### src/rtl/pipe_pkg.sv
// pipe_pkg: shared pipeline constants and the IF/ID entry type
package pipe_pkg;
  localparam int DEF_INSTR_W = 32;
  localparam int DEF_PC_W = 32;
  localparam logic [DEF_INSTR_W-1:0] NOP_INSTR = 32'h0;
  typedef struct packed {
    logic [DEF_INSTR_W-1:0] instr;
    logic [DEF_PC_W-1:0] pc;
  } fetch_entry_t;
endpackage

### src/rtl/fdq_mem.sv
// fdq_mem: register array with one write port and one asynchronous read port
module fdq_mem #(
  parameter int DEPTH = 4,
  parameter int W = 64,
  localparam int AW = $clog2(DEPTH)
) (
  input  logic          clk,
  input  logic          we,
  input  logic [AW-1:0] waddr,
  input  logic [W-1:0]  wdata,
  input  logic [AW-1:0] raddr,
  output logic [W-1:0]  rdata
);
  logic [W-1:0] mem [DEPTH];
  always_ff @(posedge clk)
    if (we) mem[waddr] <= wdata;
  assign rdata = mem[raddr];
endmodule

### src/rtl/fetch_decode_queue.sv
// fetch_decode_queue: circular IF->ID buffer with flush and optional NOP dropping
module fetch_decode_queue
  import pipe_pkg::*;
#(
  parameter int INSTR_W = DEF_INSTR_W,
  parameter int PC_W = DEF_PC_W,
  parameter int DEPTH = 4,
  parameter bit DROP_NOP = 1'b1,
  localparam int CW = $clog2(DEPTH+1)
) (
  input  logic               clk_i,
  input  logic               rst_n_i,
  input  logic               flush_i,
  input  logic               enq_valid_i,
  output logic               enq_ready_o,
  input  logic [INSTR_W-1:0] instr_i,
  input  logic [PC_W-1:0]    pc_i,
  output logic               deq_valid_o,
  input  logic               deq_ready_i,
  output logic [INSTR_W-1:0] instr_o,
  output logic [PC_W-1:0]    pc_o,
  output logic [CW-1:0]      count_o
);
  localparam int AW = $clog2(DEPTH);
  localparam int W = INSTR_W + PC_W;
  logic [AW-1:0] rd_ptr, wr_ptr;
  logic [CW-1:0] count;
  logic [W-1:0] head;
  logic empty, is_nop, store, pop;
  assign empty = count == '0;
  assign enq_ready_o = count != CW'(DEPTH);
  assign deq_valid_o = !empty;
  assign is_nop = DROP_NOP && instr_i == INSTR_W'(NOP_INSTR);
  assign store = enq_valid_i & enq_ready_o & !is_nop & !flush_i;
  assign pop = deq_valid_o & deq_ready_i & !flush_i;
  assign count_o = count;
  always_ff @(posedge clk_i or negedge rst_n_i)
    if (!rst_n_i) begin
      rd_ptr <= '0;
      wr_ptr <= '0;
      count <= '0;
    end else if (flush_i) begin
      rd_ptr <= '0;
      wr_ptr <= '0;
      count <= '0;
    end else begin
      if (store) wr_ptr <= wr_ptr + 1'b1;
      if (pop) rd_ptr <= rd_ptr + 1'b1;
      count <= count + CW'(store) - CW'(pop);
    end
  fdq_mem #(.DEPTH(DEPTH), .W(W)) u_mem (
    .clk(clk_i),
    .we(store),
    .waddr(wr_ptr),
    .wdata({instr_i, pc_i}),
    .raddr(rd_ptr),
    .rdata(head)
  );
  // stale storage is never exposed: outputs read as a bubble while empty
  assign instr_o = empty ? '0 : head[W-1:PC_W];
  assign pc_o = empty ? '0 : head[PC_W-1:0];
endmodule

### config.mk
export PLATFORM = asap7
export DESIGN_NAME = fetch_decode_queue
export DESIGN_NICKNAME = d
export VERILOG_FILES = /design/src/rtl/pipe_pkg.sv /design/src/rtl/fdq_mem.sv /design/src/rtl/fetch_decode_queue.sv
export SDC_FILE = /design/constraint.sdc
export NUM_CORES = 1
export LEC_CHECK = 0
export BUFFER_PORTS_ARGS = -buffer_cell BUFx4_ASAP7_75t_R
export CAP_MARGIN = 0
export CORE_AREA = 1 1 26 26.2
export CORNER = BC
export DETAILED_ROUTE_END_ITERATION = 10
export DIE_AREA = 0 0 27 27.2
export GPL_ROUTABILITY_DRIVEN = 0
export SETUP_SLACK_MARGIN = 20.0
export SLEW_MARGIN = 20
export SYNTH_ARGS = -nofsm -noshare
export SYNTH_HDL_FRONTEND = slang
export SYNTH_SLANG_ARGS = --single-unit
export TNS_END_PERCENT = 5
### constraint.sdc
# times in ps, capacitances in fF
create_clock -name clk_i -period 300 [get_ports clk_i]
set_clock_uncertainty 5 [all_clocks]
set_input_delay 30 -clock clk_i [delete_from_list [all_inputs] [get_ports clk_i]]
set_output_delay 30 -clock clk_i [all_outputs]
set_load 3 [all_outputs]
Word-level counts from Yosys, hierarchy flattened. Memory sizes are Yosys's and may differ from the RTL's. Index checks and enable logic that the tools add are counted.

Multiplexer cells: 9. Reductions and logical operators: 7. Bitwise operators: 5. $add $sub $neg: 4. Eq/ne operators: 1.

Operators by type and width (count): $mux 32 (2); $logic_not 32->1 (1); $mux 2 (4); $and 1x1->1 (5); $add 2x1->2 const B (2); $reduce_bool 2->1 (2); $add 3x1->3 (1); $logic_not 1->1 (3); $logic_not 3->1 (1); $mux 3 (1); $ne 3x3->1 const B (1); $sub 3x1->3 (1); $mux 1 (2).

Output and inout bits: 69. Memories kept: 1. Bits in writable memories: 256. Input bits: 69. Register bits after elaboration: 7. Logic and storage cells: 30.

Memory list: u_mem.mem (words 4, width 64, rd ports 1, clocked after memory_dff 0, write ports 1, RTL line fdq_mem.sv:14) `logic [W-1:0] mem [DEPTH];`.

Longest topological paths before layout. Gate-level depths: netlist (run 1).

Word-level depth: 7. Mapped depth: 12. Gate-level depth less buffers: 9.

By module. Synthesis (run 1) repeated with hierarchy kept, for this count alone.

Cells, all modules: 1561. Area, all modules: 193.272 um^2.

Modules (own cells, without submodules): fdq_mem (seq. area each 74.650 um^2, area each 178.474 um^2, cells each 1422, times used 1); fetch_decode_queue (seq. area each 2.654 um^2, area each 14.799 um^2, cells each 139, times used 1).

Worst setup path before layout (run 1). Ideal clock, no wire load.

Path type: input port to flip-flop. From: input port instr_i[4]. To: register count[2], in the netlist count_o[2]. Path buffers: 3. Setup slack: 10.1 ps. Setup time: 14.7 ps. Data required time: 280.3 ps. Arrival time: 270.2 ps. Stages on the path: 12. Path through: OR4x1 > OR5x1 > OR4x1 > BUFx3 > BUFx6f > BUFx6f > NAND2x1 > AND4x1 > FAx1 > XNOR2x2 > XNOR2x2 > AND2x2.

Longest elaborated chain between the ends: 7.

Ends and longest elaborated chain: from (decl) (RTL line fetch_decode_queue.sv:16) `input logic [INSTR_W-1:0] instr_i,`; $logic_not 32->1 (RTL line fetch_decode_queue.sv:33) `assign is_nop = DROP_NOP && instr_i == INSTR_W'(NOP_INSTR);`; $logic_not 1->1 (RTL line fetch_decode_queue.sv:34) `assign store = enq_valid_i & enq_ready_o & !is_nop & !flush_i;`; $and 1x1->1 (2 in a row) (RTL line fetch_decode_queue.sv:34); $add 3x1->3 (RTL line fetch_decode_queue.sv:49) `count <= count + CW'(store) - CW'(pop);`; $sub 3x1->3 (RTL line fetch_decode_queue.sv:49); $mux 3 (RTL line fetch_decode_queue.sv:42) `end else if (flush_i) begin`; to (signal assigned) (RTL line fetch_decode_queue.sv:49); to (decl) (RTL line fetch_decode_queue.sv:27) `logic [CW-1:0] count;`.

No other way between the ends. A chain may end at the register's enable or synchronous reset.

Worst setup path in the final report (run 1).
From: register rd_ptr[1]. To: output port instr_o[4].

Longest elaborated chain between the ends: 2.

Ends and longest elaborated chain: from (decl) (RTL line fetch_decode_queue.sv:26) `logic [AW-1:0] rd_ptr, wr_ptr;`; from (signal assigned) (RTL line fetch_decode_queue.sv:48) `if (pop) rd_ptr <= rd_ptr + 1'b1;`; $mem_v2 4x64; $mux 32 (RTL line fetch_decode_queue.sv:60) `assign instr_o = empty ? '0 : head[W-1:PC_W];`; to (decl) (RTL line fetch_decode_queue.sv:20) `output logic [INSTR_W-1:0] instr_o,`.

No other way between the ends.

==> results of run 1 <==
-- routing by layer --
layer | vias up | GRT usage, % | wire [um]
M3 | 733 | 16.2 | 2410
M4 | 99 | 1.62 | 419
M2 | 7808 | 18.0 | 1950
M7 | - | 0 | 0
M6 | 0 | 0 | 0
M1 | 5421 | - | -
M5 | 0 | 1.16 | 104
-- flip-flops by register name, indices dropped and copies added, names as in the netlist --
name,count
count_o,3
rd_ptr,2
wr_ptr,2
u_mem.mem,256
-- timing repair --
action                     in CTS  in global routing
resized for setup              16                 25
hold buffers                  140                  0
pin swaps                       0                  8
setup buffers                   4                 10
setup endpoints to repair      65                 82
cloned                          1                  6
hold endpoints to repair      270                  0
-- final timing paths --
check,from,end,slack (ps),depth (start not counted)
min in group asynchronous,rst_n_i,rd_ptr[1],8,5
setup / recovery,rd_ptr[1],instr_o[4],21,6
hold reg to reg,u_mem.mem[3][41],u_mem.mem[3][41],41,2
setup reg to reg,count_o[1],u_mem.mem[3][26],21,7
max in group asynchronous,rst_n_i,count_o[1],266,5
hold / removal,pc_i[10],u_mem.mem[1][10],5,4
-- cell type report --
| class | count | area, sq um | area share (%) |
|---|---|---|---|
| multi-input combinational | 879 | 88.6 | 40.1 |
| sequential | 263 | 77.3 | 35.0 |
| timing repair buffer | 336 | 33.9 | 15.4 |
| inverter | 199 | 8.75 | 3.96 |
| clock buffer | 25 | 6.12 | 2.77 |
| tap | 186 | 5.42 | 2.45 |
| clock inverter | 3 | 0.467 | 0.211 |
| tie | 7 | 0.306 | 0.139 |
| timing repair inverter | 1 | 0.0583 | 0.0264 |
-- cell usage after synthesis (all sizes together) --
cell / n
AND2: 5
AND3: 69
AND4: 1
AO21: 260
AOI21: 193
BUF: 134
DFFASRHQN: 7
DFFHQN: 256
FA: 1
INV: 199
NAND2: 133
NAND3: 2
NOR2: 2
OA21: 68
OA211: 129
OR2: 2
OR3: 1
OR4: 5
OR5: 4
TIEHI: 1
XNOR2: 4
-- power breakdown --
part           switching (mW)  internal, mW  leakage, nW  total (mW)
Sequential              0.460          2.37         38.4        2.83
Combinational            1.25          1.64         94.7        2.89
Clock                   0.488         0.569         6.16        1.06
Total                    2.20          4.57          139        6.77
-- worst max-delay path, delay by kind of cell, from the launching register on --
family                 cells  cell delay, ps
buffers and inverters      4              62
AOI/OAI and AO/OA          2              56
DFF                        1              46
-- logic make-up after synthesis --
family | Yosys count | synth area share [%]
compound gates | 650 | 36.4
xor+xnor | 4 | 0.347
fa+ha+maj | 1 | 0.110
buf+inv | 333 | 10.5
flops | 263 | 41.8
other cells | 1 | 0.0237
simple gates | 224 | 10.9
==> flow_summary.json, run 1 <==
{
  "startpoint_type": "flop",
  "syn-cell-area_sq_um": 185,
  "crit_required_ps": 265,
  "path_clk_slew_ps": 14,
  "status": "finished, final reports clean",
  "cts_max_level": 1,
  "crit_slowest_cell": "DFFASRHQNx1",
  "holdWs_ps": 4.56,
  "dr.pass1.iters": 4,
  "end_kind": "primary output",
  "ys_ff_latch": 263,
  "critical_path_arrival_ps": 244,
  "crit_fanout": 28,
  "drv_slew": 0,
  "drt-vias-per-instance": 7.40,
  "cts_root_buffer": "BUFx8",
  "drc_errors": 0,
  "track_usage_pct": 7.65,
  "netlist_top_cells_area": "DFFHQNx1 40%, AO21x1 12%, AOI21x1 12%",
  "wl_per_cell_um": 2.57,
  "power_density_nw_per_um2": 30600,
  "place_area_sq_um": 201,
  "hold_class": "in2reg",
  "placed_cells": 1710,
  "fin_cells": 1899,
  "layout_commonest_cell": "AO21x1",
  "avgSynthCellArea_sq_um": 0.125,
  "fin_crit_ps": 279,
  "cap_viol_max_count": 0,
  "portBuffers": 137,
  "final_cell_mix": "260 x AO21x1, 256 x DFFHQNx1, 198 x INVx1",
  "clk_latency_ps": 66,
  "worst_pin_slew_ps": 151,
  "syn_inst": 1476,
  "dieHeight_um": 27.2,
  "grt_pass1_wl_um": 7110,
  "start_util_pct": 29.5,
  "final_nets": 1773,
  "grt_max_degree": 69,
  "core_area_sq_um": 626,
  "period_share_pct": 93.0,
  "fin_util_pct": 35.3,
  "dr_total_vias": 14061,
  "dieArea_sq_um": 734,
  "placementRows": 93,
  "num-fill-cells": 2852,
  "yosys.area.top_type_share_pct": 40.4,
  "dp_hpwl_um": 2750,
  "pre_cts_ws_ps": 14.1,
  "syn2layout_area_growth_pct": 19.5,
  "cts_sinks": 263,
  "slew-limit-headroom_pct": 52.9,
  "max_freq_ghz": 3.58,
  "antennaDiodeCount": 0,
  "grt_overflow_total": 0,
  "drtIter0Drc": 330,
  "clk_path_buf_depth": 3,
  "drive_above_1_share_pct": 34.2,
  "final_area_sq_um": 221,
  "wl_um": 4890,
  "rsz0062_at_grt": "yes",
  "die_x_um": 27,
  "crit_type": "reg2out",
  "cts_buffers": 16,
  "fin_ws_ps": 21.0,
  "slowest_delay_ps": 46,
  "final_antenna_net_count": 0,
  "ir_drop_uv": 6590,
  "total_power_mw": 6.77,
  "synth.distinct_cells": 25,
  "setup_viol": 0,
  "synth_top_area_cell": "DFFHQNx1",
  "grt_pass1_vias": 12666,
  "hold_viol_final": 0,
  "crit_chain": "BUFx6f, INVx4, BUFx6f, OA211x2, OA21x2, BUFx4",
  "cp_common_cell": "BUFx6f",
  "cts_tree": "built",
  "tns_ps": 0,
  "ys_seq_area_share_pct": 41.8,
  "synth.yosys.warnings": 1,
  "io-pin-count": 138,
  "leakagePower_nw": 139
}
Power figures use the tool's default switching activity.
==> run 2, diff against run 1 <==
REMOVE_ABC_BUFFERS = 1   (was not set)
==> run 2 against run 1 <==
Global-route usage down 0.11 points. Cell count up 1.9%. Die area unchanged. Maximum frequency down 0.46%. Sequential share of layout area down 0.77 points. Power up 1.8%. Hold slack worse by 3.4 ps. Via count up 1.7%. Largest cell class unchanged. Largest power group unchanged.
==> flow_summary.json, run 2 (synthesis results as in run 1) <==
{
  "status": "finished, final reports clean",
  "drv_slew": 0,
  "hold_viol_final": 0,
  "portBuffers": 137,
  "crit_required_ps": 265,
  "cts_max_level": 1,
  "dieHeight_um": 27.2,
  "dr_total_vias": 14300,
  "crit_chain": "BUFx3, BUFx10, OA211x2, OA21x2, BUFx4",
  "cp_num_buf_inv": 3,
  "dp_hpwl_um": 2870,
  "r2r_slack_ps": 36,
  "total_power_mw": 6.90,
  "crit_type": "reg2out",
  "end_kind": "primary output",
  "track_usage_pct": 7.54,
  "top_register": "u_mem.mem",
  "period_share_pct": 93.4,
  "worst_pin_slew_ps": 148,
  "fin_crit_ps": 280,
  "crit_fanout": 32,
  "crit_slowest_cell": "DFFASRHQNx1",
  "seq_power_share_pct": 41.0,
  "die_x_um": 27,
  "dieArea_sq_um": 734,
  "critical_path_arrival_ps": 245,
  "grt_pass1_wl_um": 7080,
  "placementRows": 93,
  "start_util_pct": 29.5,
  "swShare_pct": 32.6,
  "grt_pass1_vias": 12769,
  "largest_reg_flops": 256,
  "wl_per_cell_um": 2.57,
  "min-delay-start": "pc_i[8]",
  "clk_latency_ps": 66,
  "final_nets": 1811,
  "final_cell_mix": "260 x AO21x1, 256 x DFFHQNx1, 198 x INVx1",
  "tns_ps": 0,
  "io-pin-count": 138,
  "cpLargestDelayFamily": "buffers and inverters",
  "cap_viol_max_count": 0,
  "hold_class": "in2reg",
  "cts_sinks": 263,
  "ir_drop_uv": 7960,
  "grt_overflow_total": 0,
  "p_sw_mw": 2.25,
  "final_antenna_net_count": 0,
  "startpoint_type": "flop",
  "grt_max_degree": 76,
  "holdPathStages": 4,
  "drtIter0Drc": 321,
  "slowest_delay_ps": 56,
  "power_density_nw_per_um2": 30500,
  "cts_tree": "built",
  "clk_path_buf_depth": 3,
  "max_freq_ghz": 3.57,
  "cts_buffers": 16,
  "hold_path_end": "u_mem.mem[0][8]",
  "dr.pass1.iters": 4,
  "drc_errors": 0,
  "syn2layout_area_growth_pct": 22.2,
  "regToRegEndpoint": "u_mem.mem[2][61]",
  "clkPwrFrac_pct": 14.8,
  "layout_commonest_cell": "AO21x1",
  "leakagePower_nw": 147,
  "p_int_mw": 4.65,
  "cts_root_buffer": "BUFx8",
  "drt-vias-per-instance": 7.39,
  "crit_cells": 5,
  "wl_um": 4980,
  "rsz0062_at_grt": "yes",
  "drive_above_1_share_pct": 35.5,
  "reg2reg_from": "count_o[1]",
  "fin_util_pct": 36.1,
  "p_comb_share_pct": 44.2,
  "slew-limit-headroom_pct": 53.8,
  "antennaDiodeCount": 0,
  "setup_viol": 0,
  "core_area_sq_um": 626,
  "path_clk_slew_ps": 15,
  "reg2regPathDepth": 7
}
run 2: changes by cell type in the layout (fill, tap and decap cells not counted), moves of 2 or more:
| cell | delta |
|---|---|
| BUFx16f | -2 |
| BUFx12f | +14 |
| BUFx10 | -2 |
| BUFx4f | +16 |
| BUFx3 | +13 |
| BUFx24 | -3 |
| INVx6 | +2 |
| BUFx6f | +15 |
| BUFx4 | -14 |
run 2: timing repair:
| item | 4_1_cts | 5_1_grt |
|---|---|---|
| setup buffers | 6 | 11 |
| hold endpoints to repair | 267 | 4 |
| hold buffers | 137 | 4 |
| cloned | 0 | 22 |
| pin swaps | 2 | 27 |
| resized for setup | 10 | 96 |
| endpoints found under the setup margin | 64 | 64 |
run 2: how the worst max path moves through the flow:
stage	start	end	slack, ps
2_1_floorplan	instr_i[4]	u_mem.mem[0][32]	-1116
3_3_place_gp	instr_i[29]	u_mem.mem[0][32]	0.3
3_5_place_dp	instr_i[29]	u_mem.mem[0][32]	-0.5
4_1_cts	rd_ptr[0]	instr_o[21]	14
5_1_grt	rd_ptr[0]	instr_o[19]	10
6_report	rd_ptr[1]	pc_o[0]	20
run 2: worst register-to-register path, delay by kind of cell, from the launching register on:
kind / cells / stage delay (ps)
compound gates: 2 / 52
buf+inv: 2 / 53
flops: 1 / 52
simple gates: 3 / 92
run 2: layer usage:
metal  up-vias  routed length (um)  global-route usage, %
M2        7914                2070                   18.3
M6           0                   0                      0
M4         101                 411                   1.50
M5           0                  95                   1.22
M7           -                   0                      0
M3         789                2400                   15.5
M1        5496                   -                      -
run 2: metrics by stage:
stage | instance area (sq um) | worst slack, ps | cells | hold slack (ps)
6_report | 226 | 19.7 | 1936 | 1.15
5_1_grt | 226 | 9.94 | 1936 | 0.160
4_1_cts | 219 | 14.2 | 1899 | 0.0261
3_5_place_dp | 202 | -0.452 | 1729 | 32.0
3_3_place_gp | 202 | 0.312 | 1729 | 32.1
2_1_floorplan | 174 | -1116 | 1348 | 8.10
run 2: layout make-up:
type                    instances  area (sq um)
fillers                      2959           400
multi-input cells             879          88.6
flip-flops and latches        263          77.3
repair buffers                374          39.5
inverters                     199          8.78
clock buffers                  25          5.85
well taps                     186          5.42
tie cells                       7         0.306
clock inverters                 2         0.190
repair inverters                1        0.0875
run 2: power groups by stage:
stage               sequential, mW  combinational [mW]  clock (mW)
floorplan                     2.94                2.30           0
global placement              2.87                2.76           0
detailed placement            2.88                2.78           0
CTS                           2.83                2.85        1.03
global route                  2.86                3.21        1.06
finish                        2.83                3.05        1.02
==> run 3, diff against run 2 <==
GPL_TIMING_DRIVEN = 0   (was not set)
==> run 3 against run 2 <==
The flow now finishes with violations (setup timing). Design area is 1.9% higher. Clock-buffer cell count fell by 3. Critical path depth grew 6. Non-clock buffer count is 19 lower. Combinational power increased by 5%. Sequential cell count unchanged. First-iteration DRC count is 19% lower. Sequential share of layout area shrank 0.65 points. Wire length shrank 5.6%. Clock power barely moved. Power grew 2.4%. Register-to-register slack got worse by 43 ps. Critical path type unchanged. Largest power group unchanged. Highest routed layer unchanged.
==> flow_summary.json, run 3 (synthesis results as in run 1) <==
{
  "cap_viol_max_count": 0,
  "tns_ps": -578,
  "hold_class": "in2reg",
  "hold_viol_final": 0,
  "syn2layout_area_growth_pct": 24.6,
  "r2r_slack_ps": -7,
  "layout_commonest_cell": "AO21x1",
  "status": "complete, but fails checks",
  "final_area_sq_um": 230,
  "start_util_pct": 29.5,
  "power_density_nw_per_um2": 30700,
  "violations": "setup timing",
  "grt_pass1_wl_um": 7110,
  "drtIter0Drc": 261,
  "drv_slew": 0,
  "reg2reg_from": "count_o[0]",
  "critical_path_arrival_ps": 284,
  "path_clk_slew_ps": 14,
  "placementRows": 93,
  "wl_per_cell_um": 2.45,
  "dieHeight_um": 27.2,
  "grt_use_m3_pct": 15.5,
  "num-fill-cells": 2810,
  "core_area_sq_um": 626,
  "drc_errors": 0,
  "clk_latency_ps": 65,
  "fin_ws_ps": -19.2,
  "period_share_pct": 106,
  "die_x_um": 27,
  "top_usage_layer": "M2",
  "regToRegEndpoint": "u_mem.mem[3][38]",
  "clk_path_buf_depth": 3,
  "cts_buffers": 16,
  "reg2regPathDepth": 5,
  "grt_pass1_vias": 13008,
  "grt_overflow_total": 0,
  "drt-vias-per-instance": 7.28,
  "drive_above_1_share_pct": 34.7,
  "min-delay-start": "pc_i[6]",
  "max_freq_ghz": 3.13,
  "wl_um": 4700,
  "slew-limit-headroom_pct": 54.1,
  "ir_drop_uv": 7830,
  "dieArea_sq_um": 734,
  "grt.m2_usage_pct": 18.8,
  "holdPathStages": 4,
  "track_usage_pct": 7.64,
  "rsz0062_at_grt": "yes",
  "crit_type": "reg2out",
  "end_kind": "primary output",
  "fin_crit_ps": 319,
  "total_power_mw": 7.06,
  "hold_path_end": "u_mem.mem[2][6]",
  "portBuffers": 137,
  "fin_util_pct": 36.8,
  "cts_max_level": 1,
  "startpoint": "rd_ptr[0]",
  "cts_root_buffer": "BUFx8",
  "setup_viol": 70,
  "io-pin-count": 138,
  "final_antenna_net_count": 0,
  "crit_required_ps": 265,
  "dr.pass1.iters": 4,
  "final_nets": 1791,
  "cts_sinks": 263,
  "top_register": "u_mem.mem",
  "largest_reg_flops": 256,
  "dp_hpwl_um": 2840,
  "startpoint_type": "flop",
  "cts_tree": "built",
  "final_cell_mix": "260 x AO21x1, 256 x DFFHQNx1, 198 x INVx1",
  "antennaDiodeCount": 0,
  "crit_fanout": 7,
  "place_area_sq_um": 206,
  "dr_total_vias": 13942,
  "worst_pin_slew_ps": 147,
  "leakagePower_nw": 158,
  "gr-usage-m4_pct": 1.53,
  "grt_max_degree": 66
}
[run 3: cell count changes in the layout (fill, tap and decap cells not counted), sizes merged]
| cell | delta |
|---|---|
| INV | +2 |
| BUF | -22 |
[run 3: how the worst max path moves through the flow]
stage,slack (ps),to,depth (start not counted)
6_report,-19,instr_o[0],11
5_1_grt,-30,instr_o[19],10
4_1_cts,-20,instr_o[17],11
3_5_place_dp,-115,u_mem.mem[1][45],8
3_3_place_gp,-1626,u_mem.mem[0][44],6
2_1_floorplan,-1116,u_mem.mem[0][32],5
[run 3: critical path: stages, from the launching register on]
cell and delay [ps]:
DFFASRHQNx1 46, BUFx3 19, BUFx12f 13, BUFx16f 14, BUFx12f 12, BUFx16f 14, BUFx12f 14, BUFx12f 15
NAND2x1 6, OA211x2 26, OA21x2 18, BUFx6f 13
[run 3: per-layer routing]
layer	part of all wire, %	wire length [um]	up-vias
M2	42	1970	7712
M5	2.1	99	0
M6	0	0	0
M3	48	2250	673
M7	0	0	-
M4	8.1	379	101
M1	-	-	5456
[run 3: area by class of cell]
class / count / area [sq um] / share of cell area (%)
clock buffers: 22 / 5.69 / 2.47
clock inverters: 5 / 0.437 / 0.190
inverters: 199 / 8.85 / 3.84
multi-input cells: 879 / 89.1 / 38.7
flip-flops and latches: 263 / 77.3 / 33.6
well taps: 186 / 5.42 / 2.35
tie cells: 7 / 0.306 / 0.133
repair buffers: 355 / 43.2 / 18.7
[run 3: where the power goes]
| part | internal [mW] | switching (mW) |
|---|---|---|
| Clock | 0.535 | 0.493 |
| Combinational | 1.90 | 1.31 |
| Sequential | 2.36 | 0.464 |
| Total | 4.80 | 2.27 |
[run 3: timing repair]
action / in CTS / in global routing
hold buffers: 147 / 1
gates resized for setup: 119 / 24
pin swaps: 253 / 104
setup buffers: 20 / 2
gates cloned: 4 / 0
endpoints found under the hold margin: 270 / 1
setup endpoints to repair: 307 / 300
[run 3: metrics by stage]
| step | hold WS, ps | setup slack [ps] | cells |
|---|---|---|---|
| 2_1_floorplan | 8.10 | -1116 | 1348 |
| 3_3_place_gp | 29.0 | -1626 | 1671 |
| 3_5_place_dp | 29.3 | -115 | 1715 |
| 4_1_cts | 0.0645 | -20.0 | 1913 |
| 5_1_grt | 0.412 | -30.2 | 1916 |
| 6_report | 2.69 | -19.2 | 1916 |
